$ cat config.mk
export PLATFORM = asap7
export DESIGN_NAME = rr_arbiter8
export DESIGN_NICKNAME = d
export VERILOG_FILES = /design/src/rtl/rr_arb_pkg.sv /design/src/rtl/prio_enc8_3.sv /design/src/rtl/rr_arbiter8.sv
export SDC_FILE = /design/constraint.sdc
export NUM_CORES = 1
export LEC_CHECK = 0
export BUFFER_PORTS_ARGS = -buffer_cell BUFx2_ASAP7_75t_R
export CELL_PAD_IN_SITES_DETAIL_PLACEMENT = 0
export CELL_PAD_IN_SITES_GLOBAL_PLACEMENT = 2
export CORE_ASPECT_RATIO = 1.4
export CORE_UTILIZATION = 40
export CORNER = TC
export CTS_CLUSTER_SIZE = 30
export DETAILED_ROUTE_END_ITERATION = 16
export GPL_TIMING_DRIVEN = 1
export PLACE_DENSITY = 0.93
export SLEW_MARGIN = 10
export SYNTH_ARGS = -nofsm -noshare
export SYNTH_HDL_FRONTEND = slang
export SYNTH_SLANG_ARGS = --single-unit
$ cat constraint.sdc
# times in ps, capacitances in fF
create_clock -name clk -period 1290 [get_ports clk]
set_input_delay 258 -clock clk [delete_from_list [all_inputs] [get_ports clk]]
set_output_delay 258 -clock clk [all_outputs]
set_load 0.5 [all_outputs]
$ cat src/rtl/rr_arb_pkg.sv
// Shared constants, FSM state type and rotation helper for the 8-way round-robin arbiter.
package rr_arb_pkg;

    localparam int N_REQ = 8;
    localparam int IDX_W = 3;

    typedef enum logic {
        IDLE  = 1'b0,
        OWNED = 1'b1
    } arb_state_e;

    // Rotate an 8-bit vector left by amt positions (bits leaving the top re-enter at bit 0).
    function automatic logic [N_REQ-1:0] rotl8(input logic [N_REQ-1:0] v, input logic [IDX_W-1:0] amt);
        logic [2*N_REQ-1:0] w_dbl;
        w_dbl = {v, v} << amt;
        return w_dbl[2*N_REQ-1:N_REQ];
    endfunction

endpackage

$ cat src/rtl/prio_enc8_3.sv
// Combinational 8-to-3 priority encoder; the lowest set bit wins, any flags a non-zero input.
module prio_enc8_3
    import rr_arb_pkg::*;
(
    input  logic [N_REQ-1:0] v,
    output logic [IDX_W-1:0] idx,
    output logic             any
);

    assign any = |v;

    // Scan from the top down so the lowest set bit is the last to overwrite idx.
    always_comb begin
        idx = 3'd0;
        for (int i = N_REQ - 1; i >= 0; i--) begin
            if (v[i]) begin
                idx = IDX_W'(i);
            end else begin
                idx = idx;
            end
        end
    end

endmodule

$ cat src/rtl/rr_arbiter8.sv
// Round-robin arbiter for 8 requesters with registered one-hot grant held until release.
// Optional forced revocation after HOLD_MAX owned cycles is enabled by defining ARB_TIMEOUT_EN.
module rr_arbiter8
    import rr_arb_pkg::*;
#(
    parameter int HOLD_MAX = 16
) (
    input  logic             clk,
    input  logic             rst,
    input  logic [N_REQ-1:0] req,
    output logic [N_REQ-1:0] gnt,
    output logic [IDX_W-1:0] gnt_idx,
    output logic             gnt_valid,
    output logic [7:0]       busy_cycles
);

    if (HOLD_MAX < 1) begin : g_hold_max_check
        $error("rr_arbiter8: HOLD_MAX must be at least 1");
    end

    arb_state_e       r_state;
    logic [N_REQ-1:0] r_gnt;
    logic [IDX_W-1:0] r_gnt_idx;
    logic             r_gnt_valid;
    logic [7:0]       r_busy;
    logic [IDX_W-1:0] r_ptr;

    logic [IDX_W-1:0] w_shift;
    logic [N_REQ-1:0] w_rot;
    logic [IDX_W-1:0] w_enc_idx;
    logic             w_any;
    logic [IDX_W-1:0] w_winner;
    logic             w_owner_req;
    logic [7:0]       w_busy_inc;
    logic             w_revoke;

    // Rotating right by ptr+1 puts the requester just above the last winner at bit 0.
    assign w_shift     = r_ptr + 3'd1;
    assign w_rot       = rotl8(req, 3'd0 - w_shift);
    assign w_winner    = w_enc_idx + w_shift;
    assign w_owner_req = req[r_gnt_idx];
    assign w_busy_inc  = (r_busy == 8'hFF) ? 8'hFF : (r_busy + 8'd1);

`ifdef ARB_TIMEOUT_EN
    assign w_revoke = (int'({24'd0, r_busy}) >= HOLD_MAX);
`else
    assign w_revoke = 1'b0;
`endif

    prio_enc8_3 u_enc (
        .v   (w_rot),
        .idx (w_enc_idx),
        .any (w_any)
    );

    // Arbitration FSM with all outputs registered.
    always_ff @(posedge clk) begin
        if (rst) begin
            r_state     <= IDLE;
            r_gnt       <= 8'h00;
            r_gnt_idx   <= 3'd0;
            r_gnt_valid <= 1'b0;
            r_busy      <= 8'd0;
            r_ptr       <= 3'd7;
        end else begin
            case (r_state)
                IDLE: begin
                    if (w_any) begin
                        r_state     <= OWNED;
                        r_gnt       <= 8'h01 << w_winner;
                        r_gnt_idx   <= w_winner;
                        r_gnt_valid <= 1'b1;
                        r_busy      <= 8'd1;
                        r_ptr       <= w_winner;
                    end else begin
                        r_state     <= IDLE;
                        r_gnt       <= 8'h00;
                        r_gnt_idx   <= 3'd0;
                        r_gnt_valid <= 1'b0;
                        r_busy      <= 8'd0;
                    end
                end
                OWNED: begin
                    // Release and timeout both leave ptr on the owner, so others get first pick.
                    if (!w_owner_req || w_revoke) begin
                        r_state     <= IDLE;
                        r_gnt       <= 8'h00;
                        r_gnt_idx   <= 3'd0;
                        r_gnt_valid <= 1'b0;
                        r_busy      <= 8'd0;
                    end else begin
                        r_busy      <= w_busy_inc;
                    end
                end
                default: begin
                    r_state     <= IDLE;
                    r_gnt       <= 8'h00;
                    r_gnt_idx   <= 3'd0;
                    r_gnt_valid <= 1'b0;
                    r_busy      <= 8'd0;
                    r_ptr       <= 3'd7;
                end
            endcase
        end
    end

    assign gnt         = r_gnt;
    assign gnt_idx     = r_gnt_idx;
    assign gnt_valid   = r_gnt_valid;
    assign busy_cycles = r_busy;

endmodule

Word-level counts from Yosys, hierarchy flattened
Index checks and enable logic that the tools add are counted.

word-level totals
  latch bits = 0
  bits in registers = 24
  bits in writable memories = 0
  memories kept = 0
  memory bits (read-only) = 0
  bits of input ports = 10

cells by class
  $add $sub $neg = 4
  bitwise gates (word level) = 1
  muxes and demuxes = 25
  div/mod/pow operators = 0
  equal/unequal tests = 2
  $mul = 0
  shifts and indexed selects = 2
  reductions and logical operators = 2
  magnitude comparators = 1

operators by type and width
  cell                                                                   count
  8-bit two-way mux                                                      4
  8-bit one-hot mux with 2 select lines                                  2
  3-bit two-way mux                                                      10
  16-bit by 3-bit << shifter with 16-bit output                          1
  8-bit by 1-bit adder with 8-bit output (second input constant)         1
  8-bit == test (second input constant)                                  1
  8-bit OR reduction                                                     1
  1-bit by 3-bit << shifter with 8-bit output (first input constant)     1
  3-bit one-hot mux with 2 select lines                                  1
  1-bit two-way mux                                                      5
  3-bit by 4-bit < comparator with 1-bit output (second input constant)  1
  1-bit one-hot mux with 2 select lines                                  2
  3-bit by 1-bit adder with 3-bit output (second input constant)         1
  3-bit adder                                                            1
  1-bit binary-select mux with 3-bit select                              1
  1-bit by 3-bit subtractor with 3-bit output (first input constant)     1
  2-bit != test (second input constant)                                  1
  2-bit AND reduction                                                    1
  1-bit NOT                                                              1

Logic depth before layout (Yosys ltp)
Gate-level depths: netlist of run 1.

  word-level depth = 15
  depth in mapped cells = 15
  mapped depth without buffers = 13

By module
A second synthesis of run 1 with hierarchy kept.

unflattened totals
  cells, all modules = 210
  area total of the unflattened synthesis = 24.771 µm²

by module, submodules not included
  module       sequential area each (µm²)  area each (µm²)  instances  cells each
  rr_arbiter8  6.998                       23.343           1          193
  prio_enc8_3  0.000                       1.429            1          17

Least setup slack after synthesis of run 1
Ideal clock, no wire load.

  path type = input -> register
  from = input req[0]
  to = register r_gnt[5], in the netlist gnt[5]
  slack = 637.7 ps
  data arrival time = 631.7 ps
  library setup time = 20.6 ps
  path buffers = 1
  cell stages on the path = 14
  data required time = 1269.4 ps
  cell sequence = BUFx2 -> INVx1 -> OA21x2 -> AO22x1 -> AO221x1 -> OA21x2 -> AO21x1 -> AND3x1 -> FAx1 -> XNOR2x2 -> XNOR2x2 -> XNOR2x2 -> NOR2x1 -> AO32x1

between the ends
  cells in the longest elaborated chain, start to end = 13
  elaborated cells between the ends (all ways) = 17
  classes of those cells = add/sub: 1; eq/ne: 1; shift: 2; mux: 12; reduce/logical: 1

ends and longest elaborated chain
  element                                        RTL line           source
  from (decl)                                    rr_arbiter8.sv:10  input logic [N_REQ-1:0] req,
  16-bit by 3-bit << shifter with 16-bit output  rr_arb_pkg.sv:15   w_dbl = {v, v} << amt;
  3-bit two-way mux (8 in a row)                 prio_enc8_3.sv:16  if (v[i]) begin
  3-bit adder                                    rr_arbiter8.sv:40  assign w_winner = w_enc_idx + w_shift;
  1-bit by 3-bit << shifter with 8-bit output    rr_arbiter8.sv:70  r_gnt <= 8'h01 << w_winner;
  8-bit two-way mux                              rr_arbiter8.sv:68  if (w_any) begin
  8-bit one-hot mux with 2 select lines          rr_arbiter8.sv:66  case (r_state)
  to (signal assigned)                           rr_arbiter8.sv:70
  to (decl)                                      rr_arbiter8.sv:22  logic [N_REQ-1:0] r_gnt;

Several ways; a longest one is shown, not always the timed one. The select of a mux whose other input is x is not followed.
A chain may end at the register's enable or synchronous reset.

Final worst setup path of run 1
  from = input req[1]
  to = register r_gnt[6], in the netlist gnt[6]

The elaborated chain is that of the path after synthesis.

==> results of run 1 <==
-- power by group --
part | internal (mW) | total (mW) | switching, mW
Combinational | 0.0487 | 0.0995 | 0.0508
Sequential | 0.0332 | 0.0429 | 0.00969
Clock | 0.00382 | 0.0100 | 0.00621
Total | 0.0857 | 0.152 | 0.0667
-- area by class of cell --
class	count	area, µm²
timing repair buffer	29	2.11
multi-input combinational	155	17.9
clock buffer	4	0.335
fill	400	36.7
inverter	37	1.62
sequential	24	7.00
tap	72	2.10
-- through the flow --
| step | std cells | hold slack [ps] | instance area, µm² | setup WS, ps |
|---|---|---|---|---|
| 3_5_place_dp | 317 | 52.3 | 30.7 | 613 |
| 2_1_floorplan | 224 | 50.7 | 27.5 | 638 |
| 6_report | 321 | 52.2 | 31.1 | 665 |
| 5_1_grt | 321 | 53.0 | 31.1 | 653 |
| 3_3_place_gp | 317 | 52.4 | 30.7 | 617 |
| 4_1_cts | 321 | 51.7 | 31.1 | 668 |
-- placed cells by master, fill, tap and decap left out, types with 4 or more instances in the layout --
cell type and n:
AND2x2 15, OA211x2 10, DFFHQNx1 24, AO21x1 12
NAND2x1 18, AND3x1 5, BUFx2 32, OR3x1 4
AO32x1 14, OA21x2 18, AOI221x1 6, NOR2x1 8
XNOR2x2 6, AOI211x1 5, INVx1 37
-- flip-flops by register name, summed over array words and instances, names as in the netlist --
name / count
gnt_valid: 1
r_ptr: 3
busy_cycles: 8
gnt_idx: 3
r_state: 1
gnt: 8
-- final timing paths --
path / start / to / slack [ps] / cells past startpoint
setup / recovery: req[1] / gnt[6] / 665 / 14
hold / removal: gnt_valid / gnt_valid / 52 / 1
setup reg to reg: r_ptr[1] / gnt[6] / 721 / 13
hold reg to reg: gnt_valid / gnt_valid / 52 / 1
-- critical path, cell delays in order --
cell	delay [ps]
BUFx2	20
NAND2x1	11
OA21x2	38
AO22x1	30
AOI221x1	18
OR3x1	41
AO21x1	31
AND3x1	24
FAx1	24
XNOR2x2	41
XNOR2x2	30
XNOR2x2	43
NOR2x1	20
AO32x1	27
-- per-layer routing --
layer | GRT usage | vias to the layer above | part of all wire | routed length (µm)
M3 | 0.149 | 79 | 0.56 | 287
M1 | - | 848 | - | -
M5 | 0.0121 | 0 | 0.019 | 10
M7 | 0 | - | 0 | 0
M2 | 0.118 | 1089 | 0.35 | 178
M4 | 0.0143 | 13 | 0.072 | 37
M6 | 0 | 0 | 0 | 0
-- cell families after synthesis --
group	share of synthesized area
compound gates	0.389
simple gates	0.207
buf+inv	0.0959
flops	0.254
xor+xnor	0.0466
fa+ha+maj	0.00742
==> reports/qor.yml, run 1 <==
place:
  post-dp-hpwl_um: 430
  gp_congestion: 0.510
  io_buffers: 29
clocking:
  postCtsSetupRepairBufs: 0
  cts_resized: 0
  clk_latency_ps: 48
  ctsHoldBuffers: 0
  cts_tree: "done"
  cts.sinks: 24
  htreeDepth: 1
  root_buffer: "BUFx2"
  cts.clk_slew.worst_paths_ps: 39
  cts_buffer_depth: 2
  cts_buffers: 3
detailed_routing:
  drt-total-wl_um: 513
  vias_per_cell: 6.32
  first_pass_iters: 3
  ant_nets: 0
  routedWlPerCell_um: 1.60
  drc_errors: 0
  via_count: 2029
  drt_iter0_markers: 35
timing:
  fin_crit_sh: 0.485
  worst_slew_pin_slew_ps: 228
  rsz0062_at_grt: "no"
  timing_hold_violations_final: 0
  setup_viol: 0
  fmax_mhz: 1600
  timing_max_transition_violations_final: 0
  setup-tns-final_ps: 0
  finClkSkew_ps: 5.16
  slew_headroom: 0.286
  fin_crit_ps: 625
outcome:
  run_status: "finished, final reports clean"
setup_path:
  path_max_fanout: 7
  startpoint_type: "input pin"
  critPathCaptureType: "flip-flop"
  critPathKind: "in -> reg"
  critical_path_required_ps: 1324
  cp.arrival_ps: 659
finish:
  drive_above_1_share: 0.382
  area_growth_pct: 12.8
  num-nets-final: 261
  antennaDiodeCount: 0
  post-route-util: 0.459
grt:
  grt_pass1_wl_um: 855
  grt_pass1_vias: 1989
  grt.overflow.total: 0
  track_usage: 0.0613
  grt_max_degree: 29
logic_synthesis:
  ys.warnings.count: 1
  yosysMostFrequentCell: "INVx1"
  async_flop_share: 0
  synth_seq_area_share: 0.254
  synthTopCellsByArea: "DFFHQNx1 (25%), OA21x2 (6.7%), AO32x1 (5.9%), INVx1 (5.9%), NAND2x1 (5.7%)"
  syn-num-nets: 235
  synth_cell_types: 35
  ys.flop_type: "DFFHQNx1"
  ys_top_cells_by_count: "INVx1 (37), DFFHQNx1 (24), NAND2x1 (18), OA21x2 (18), AND2x2 (15)"
  ys_ff_latch: 24
  synth_cells: 224
  yosysTopAreaCellShare: 0.254
  synth_top_cell_by_area: "DFFHQNx1"
  synth_area_um2: 27.5
  syn_avg_cell_area_um2: 0.123
floorplan:
  dieArea_um2: 106
  start_util: 0.407
  fp.dieW_um: 9.01
  rows: 36
  coreArea_um2: 67.7
  io_pins: 30
  die_h_um: 11.8
power_and_ir_drop:
  finalPower_uw: 152
  powerDensity_nw_per_um2: 4910
  power.leakage_nw: 24.3
  peakVddDrop_v: 0.00102
worst_hold_path:
  worst_hold_path_type: "reg -> reg"
flow_run:
  drv_cap: 0
No activity file was read; power rests on OpenSTA's default activity.
==> run 2, diff against run 1 <==
ABC_AREA = 1   (was not set)
CORE_UTILIZATION = 37   (was 40)
PLACE_DENSITY = 0.88   (was 0.93)
clock period = 650 ps   (was 1290 ps; I/O delays follow)
==> reports/qor.yml, run 2 <==
clocking:
  cts.clk_slew.worst_paths_ps: 39  # about the same
  cts_buffer_depth: 2  # unchanged
  postCtsSetupRepairBufs: 0  # unchanged
  cts_tree: "done"
  cts_buffers: 3  # unchanged
  clk_latency_ps: 50  # +2 ps
  ctsHoldBuffers: 0  # unchanged
  root_buffer: "BUFx2"
  cts_resized: 0  # unchanged
  htreeDepth: 1  # unchanged
  cts.sinks: 24  # unchanged
logic_synthesis:
  synth-xor-area-share: 0.0468  # +0.000176
  async_flop_share: 0  # unchanged
  ys_ff_latch: 24  # unchanged
  synth_compound_area_frac: 0.321  # -0.0674
  synth_cells: 274  # +22%
  synthAdderAreaFrac: 0.00662  # -0.000799
  synth_comb_area_leader: "compound AO/OA/AOI/OAI gates"
  ys.flop_type: "DFFHQNx1"
  synth_seq_area_share: 0.227  # -0.0274
  yosysTopAreaCellShare: 0.227  # -0.0274
  ys.warnings.count: 1  # unchanged
  synthSimpleGateAreaFrac: 0.293  # +0.0864
  ys_top_cells_by_count: "NAND2x1 (59), INVx1 (40), AOI21x1 (31), OAI21x1 (31), DFFHQNx1 (24)"
  synthTopCellsByArea: "DFFHQNx1 (23%), NAND2x1 (17%), AOI21x1 (12%), OAI21x1 (12%), INVx1 (5.7%)"
  syn-num-nets: 285  # +21%
  syn_avg_cell_area_um2: 0.113  # -8.4%
  synth_cell_types: 32  # -8.6%
  synth_area_um2: 30.9  # +12%
  synth_top_cell_by_area: "DFFHQNx1"
  yosysMostFrequentCell: "NAND2x1"
setup_path:
  critPathKind: "reg -> reg"
  slowest_delay_ps: 71  # +28 ps
  path_max_fanout: 20  # +13
  cp.arrival_ps: 548  # -111 ps
  r2r_cells: 18  # +5
  worstReg2RegStart: "r_ptr[0]"
  crit_start: "r_ptr[0]"
  reg2reg_setup_slack_ps: 137  # -584 ps
  slowest_stage: "DFFHQNx1"
  regToRegEndpoint: "gnt[5]"
  crit_path_cell_trace: "BUFx3, NAND2x1, AOI21x1, INVx1, NAND2x1, NAND2x1, NAND2x2, INVx1, AOI21x1, OAI21x1, AND3x1, FAx1, XOR2x2, XOR2x2, OR3x1, INVx2, OAI21x1, OAI21x1"
  critPathCaptureType: "flip-flop"
  startpoint_type: "flip-flop"
  critical_path_required_ps: 685  # -639 ps
worst_hold_path:
  worst_hold_path_type: "reg -> reg"
  min_path_cells: 1  # unchanged
  min_to: "gnt_idx[2]"
  worstHoldStart: "gnt_idx[2]"
timing:
  finalHoldWorstSlack_ps: 55.8  # +3.62 ps
  timing_max_transition_violations_final: 0  # unchanged
  fin_crit_sh: 0.789
  finClkSkew_ps: 4.87  # -0.297 ps
  slew_headroom: 0.746  # +0.460
  setup_viol: 0  # unchanged
  worst_slew_pin_slew_ps: 81.3  # -147 ps
  fmax_mhz: 1950
  rsz0062_at_grt: "no"
  fin_crit_ps: 513
  setup-tns-final_ps: 0  # unchanged
  timing_hold_violations_final: 0  # unchanged
finish:
  num-nets-final: 313  # +20%
  post-route-util: 0.431  # -0.0280
  antennaDiodeCount: 0  # unchanged
  n_fill_cell: 478  # +20%
  most-common-layout-cells: "NAND2x1 (59), INVx1 (40), BUFx2 (32)"
  fin_cells: 379  # +18%
  area_growth_pct: 12.7  # about the same
  drive_above_1_share: 0.256  # -0.126
  fin_area_um2: 34.8  # +12%
  mostFrequentLayoutCell: "NAND2x1"
grt:
  grt_pass1_wl_um: 957  # +12%
  grt_pass1_vias: 2165  # +8.8%
  grt.overflow.total: 0  # unchanged
  grt_max_degree: 21  # -28%
  track_usage: 0.0579  # -0.00344
power_and_ir_drop:
  intPower_uw: 187  # +120%
  power.leakage_nw: 27.4  # +13%
  p_switching_uw: 204  # +210%
  pwr-share-clk: 0.052  # -0.014
  comb_power_share: 0.750  # +0.097
  switching_share: 0.522  # +0.0843
  peakVddDrop_v: 0.00218  # +110%
  powerDensity_nw_per_um2: 11200  # +130%
  seq_power_share: 0.198  # -0.084
detailed_routing:
  wl_m3_um: 311  # +8.4%
  wl_m2_um: 210  # +18%
  wl_m4_um: 18  # -51%
  drc_errors: 0  # unchanged
  vias_per_cell: 5.69  # -9.9%
  first_pass_iters: 2  # -1
  drt_iter0_markers: 22  # -37%
  routedWlPerCell_um: 1.46  # -8.4%
  via_count: 2158  # +6.4%
  ant_nets: 0  # unchanged
  drt-total-wl_um: 555  # +8.2%
floorplan:
  fp.dieW_um: 9.72  # +7.8%
  dieArea_um2: 124  # +17%
  io_pins: 30  # unchanged
  rows: 39  # +8.3%
  start_util: 0.382  # -0.0245
  die_h_um: 12.8  # +8.4%
  coreArea_um2: 80.7  # +19%
place:
  post-dp-hpwl_um: 462  # +7.5%
  io_buffers: 29  # unchanged
  gp_congestion: 0.515  # +1.1%
  dp.cells: 375  # +18%
  placed_cell_area_um2: 34.4  # +12%
flow_run:
  drv_cap: 0  # unchanged
outcome:
  run_status: "finished, final reports clean"
run 2: changes by cell type after synthesis, sizes merged, moves of 5 or more:
cell | before | now
AO32 | 14 | 0
INV | 37 | 46
XNOR2 | 6 | 1
AOI221 | 6 | 0
OA21 | 18 | 9
AND2 | 18 | 7
OAI21 | 3 | 31
NAND2 | 18 | 64
XOR2 | 2 | 8
OA211 | 10 | 1
AOI211 | 5 | 0
AOI21 | 3 | 31
run 2: metal layers:
layer / track usage / up-vias / share of wire
M3: 0.133 / 57 / 0.56
M6: 0 / 0 / 0
M5: 0.0175 / 0 / 0.027
M4: 0.00833 / 16 / 0.032
M7: 0 / - / 0
M2: 0.119 / 1161 / 0.38
M1: - / 924 / -
run 2: cells by family (layout without fill, tap and decap cells):
group | Yosys count | after routing
simple gates | 96 | 96
compound gates | 89 | 89
buf+inv | 55 | 82
flops | 24 | 24
xor+xnor | 9 | 9
fa+ha+maj | 1 | 1
run 2: through the flow:
stage	total power [mW]	worst slack (ps)
floorplan	0.348	165
global route	0.409	116
CTS	0.394	140
detailed placement	0.375	123
finish	0.391	137
global placement	0.373	126
run 2: cell type report:
cell class                 instances  area (µm²)  share of cell area
clock buffer                       4       0.335             0.00964
inverter                          46        2.17              0.0625
multi-input combinational        195        20.6               0.593
sequential                        24        7.00               0.201
tap                               78        2.27              0.0654
timing repair buffer              32        2.38              0.0683
run 2: worst max-delay path, delay by kind of cell, from the launching register on:
family / cells / cell delay (ps)
xor+xnor: 2 / 67
fa+ha+maj: 1 / 21
flops: 1 / 71
compound gates: 5 / 88
buf+inv: 4 / 91
simple gates: 6 / 151
run 2: power by group through the flow:
stage               sequential (mW)  combinational (mW)  clock (mW)
floorplan                    0.0789               0.269           0
global placement             0.0796               0.294           0
detailed placement           0.0795               0.295           0
CTS                          0.0773               0.296      0.0207
global route                 0.0781               0.309      0.0219
finish                       0.0772               0.293      0.0205
run 2: worst max path at each step:
stage | endpoint | depth (start not counted)
6_report | gnt[5] | 18
4_1_cts | gnt[5] | 18
2_1_floorplan | gnt[4] | 16
5_1_grt | gnt[5] | 18
3_3_place_gp | gnt[7] | 16
3_5_place_dp | gnt[5] | 16
==> run 3, diff against run 2 <==
clock period = 490 ps   (was 650 ps; I/O delays follow)
==> reports/qor.yml, run 3 (synthesis gave the netlist of run 2 again) <==
outcome:
  run_status: "finished, final reports clean"
clocking:
  cts.sinks: 24  # unchanged
  cts_buffers: 3  # unchanged
  root_buffer: "BUFx2"
  htreeDepth: 1  # unchanged
  cts.clk_slew.worst_paths_ps: 38  # about the same
  cts_tree: "done"
  clk_latency_ps: 50  # about the same
  cts_buffer_depth: 2  # unchanged
floorplan:
  io_pins: 30  # unchanged
  dieArea_um2: 124  # unchanged
  rows: 39  # unchanged
  start_util: 0.382  # unchanged
  coreArea_um2: 80.7  # unchanged
  fp.dieW_um: 9.72  # unchanged
  die_h_um: 12.8  # unchanged
grt:
  grt_pass1_vias: 2102  # -2.9%
  track_usage: 0.0585  # +0.000613
  grt.overflow.total: 0  # unchanged
  grt_pass1_wl_um: 947  # -1.0%
  grt_max_degree: 21  # unchanged
power_and_ir_drop:
  finalPower_uw: 558  # +43%
  p_switching_uw: 280  # +38%
  comb_power_share: 0.768  # +0.018
  seq_power_share: 0.190  # -0.008
  power.leakage_nw: 30.9  # +13%
  peakVddDrop_v: 0.00252  # +16%
  intPower_uw: 277  # +49%
  switching_share: 0.503  # -0.0192
  powerDensity_nw_per_um2: 15000  # +34%
  pwr-share-clk: 0.041  # -0.011
setup_path:
  path_max_fanout: 7  # -65%
  critPathCaptureType: "flip-flop"
  slowest_stage: "DFFHQNx2"
  worstSetupEndpoint: "gnt[5]"
  critPathMostFrequentCell: "OAI21x1"
  r2r_cells: 18  # unchanged
  slowest_delay_ps: 84  # +13 ps
  reg2reg_setup_slack_ps: 15  # -122 ps
  crit_start: "r_ptr[0]"
  cp.arrival_ps: 511  # -37 ps
  critical_path_required_ps: 526  # -159 ps
  worstReg2RegStart: "r_ptr[0]"
  regToRegEndpoint: "gnt[5]"
  critPathKind: "reg -> reg"
  startpoint_type: "flip-flop"
  crit_path_cell_trace: "INVx5, BUFx12f, BUFx3, NAND2x2, AOI21x1, OAI21x1, NAND2x1, OAI21x1, AOI21x1, OAI21x1, AND3x1, FAx1, XOR2x2, XOR2x2, OR3x1, INVx2, OAI21x1, OAI21x1"
timing:
  timing_hold_violations_final: 0  # unchanged
  fmax_mhz: 2110  # +8.0%
  setup-tns-final_ps: 0  # unchanged
  fin_ws_ps: 15.1  # -122 ps
  slew_headroom: 0.744  # -0.00242
  fin_crit_sh: 0.969  # +0.180
  rsz0062_at_grt: "no"
  finClkSkew_ps: 3.95  # -0.917 ps
  timing_max_transition_violations_final: 0  # unchanged
  setup_viol: 0  # unchanged
  worst_slew_pin_slew_ps: 82.0  # +0.773 ps
  fin_crit_ps: 475  # -38.2 ps
detailed_routing:
  drt_iter0_markers: 15  # -32%
  vias_per_cell: 5.56  # -2.3%
  drc_errors: 0  # unchanged
  via_count: 2213  # +2.5%
  ant_nets: 0  # unchanged
  routedWlPerCell_um: 1.48  # +1.2%
  drt-total-wl_um: 590  # +6.3%
  first_pass_iters: 5  # +3
worst_hold_path:
  worst_hold_path_type: "reg -> reg"
  min_path_cells: 1  # unchanged
place:
  gp_congestion: 0.536  # +4.0%
  io_buffers: 29  # unchanged
  placed_cell_area_um2: 35.4  # +2.7%
  pre_cts_slack_ps: 0.916  # -122 ps
  post-dp-hpwl_um: 473  # +2.5%
finish:
  num-nets-final: 333  # +6.4%
  drive_above_1_share: 0.319  # +0.0629
  n_fill_cell: 477  # -0.21%
  area_growth_pct: 20.5
  post-route-util: 0.460  # +0.0296
  mostFrequentLayoutCell: "NAND2x1"
  antennaDiodeCount: 0  # unchanged
  fin_area_um2: 37.2  # +6.9%
  most-common-layout-cells: "NAND2x1 (54), INVx1 (40), BUFx2 (32)"
flow_run:
  drv_cap: 0  # unchanged
run 3: cell count changes in the layout (fill, tap and decap cells not counted), sizes merged:
cell | before | now
BUF | 36 | 55
run 3: critical path: cells and delay by family, from the launching register on:
family                   cells  cell delay (ps)
adder cells (fa/ha/maj)      1               24
AO/OA/AOI/OAI                7              109
XOR/XNOR                     2               65
flip-flops                   1               84
buffers and inverters        4               81
AND/OR/NAND/NOR              4               93
run 3: power by group through the flow:
stage               clock network, mW  registers (mW)  logic, mW
detailed placement                  0           0.107      0.406
floorplan                           0           0.105      0.356
global route                   0.0253           0.107      0.450
CTS                            0.0237           0.104      0.406
finish                         0.0231           0.106      0.429
global placement                    0           0.107      0.404
run 3: worst min-delay path by stage:
stage,from,to
after floorplan,gnt_idx[2],gnt_idx[2]
after global placement,gnt_idx[2],gnt_idx[2]
after detailed placement,gnt_idx[2],gnt_idx[2]
after CTS,gnt_idx[2],gnt_idx[2]
after global routing,rst,gnt_idx[2]
final,gnt_idx[2],gnt_idx[2]
run 3: repair_timing:
item,in CTS,in global routing
hold buffers,0,0
setup buffers,0,8
resized for setup,0,14
setup endpoints to repair,0,8
run 3: per-stage QoR:
stage | hold slack (ps) | instances
6_report | 57.0 | 398
5_1_grt | 57.2 | 398
3_5_place_dp | 57.4 | 385
3_3_place_gp | 58.2 | 385
4_1_cts | 57.2 | 388
2_1_floorplan | 54.0 | 274
run 3: per-layer routing:
metal	GRT usage	vias up	wire length, µm
M5	0.0228	0	18
M7	0	-	0
M1	-	963	-
M3	0.134	62	325
M4	0.00865	18	20
M6	0	0	0
M2	0.116	1170	225
run 3: area by class of cell:
class | instances | area (µm²) | share of cell area
multi-input cells | 195 | 20.9 | 0.563
inverters | 46 | 2.19 | 0.0588
well taps | 78 | 2.27 | 0.0612
clock buffers | 3 | 0.219 | 0.00588
flip-flops and latches | 24 | 7.01 | 0.189
repair buffers | 52 | 4.56 | 0.123
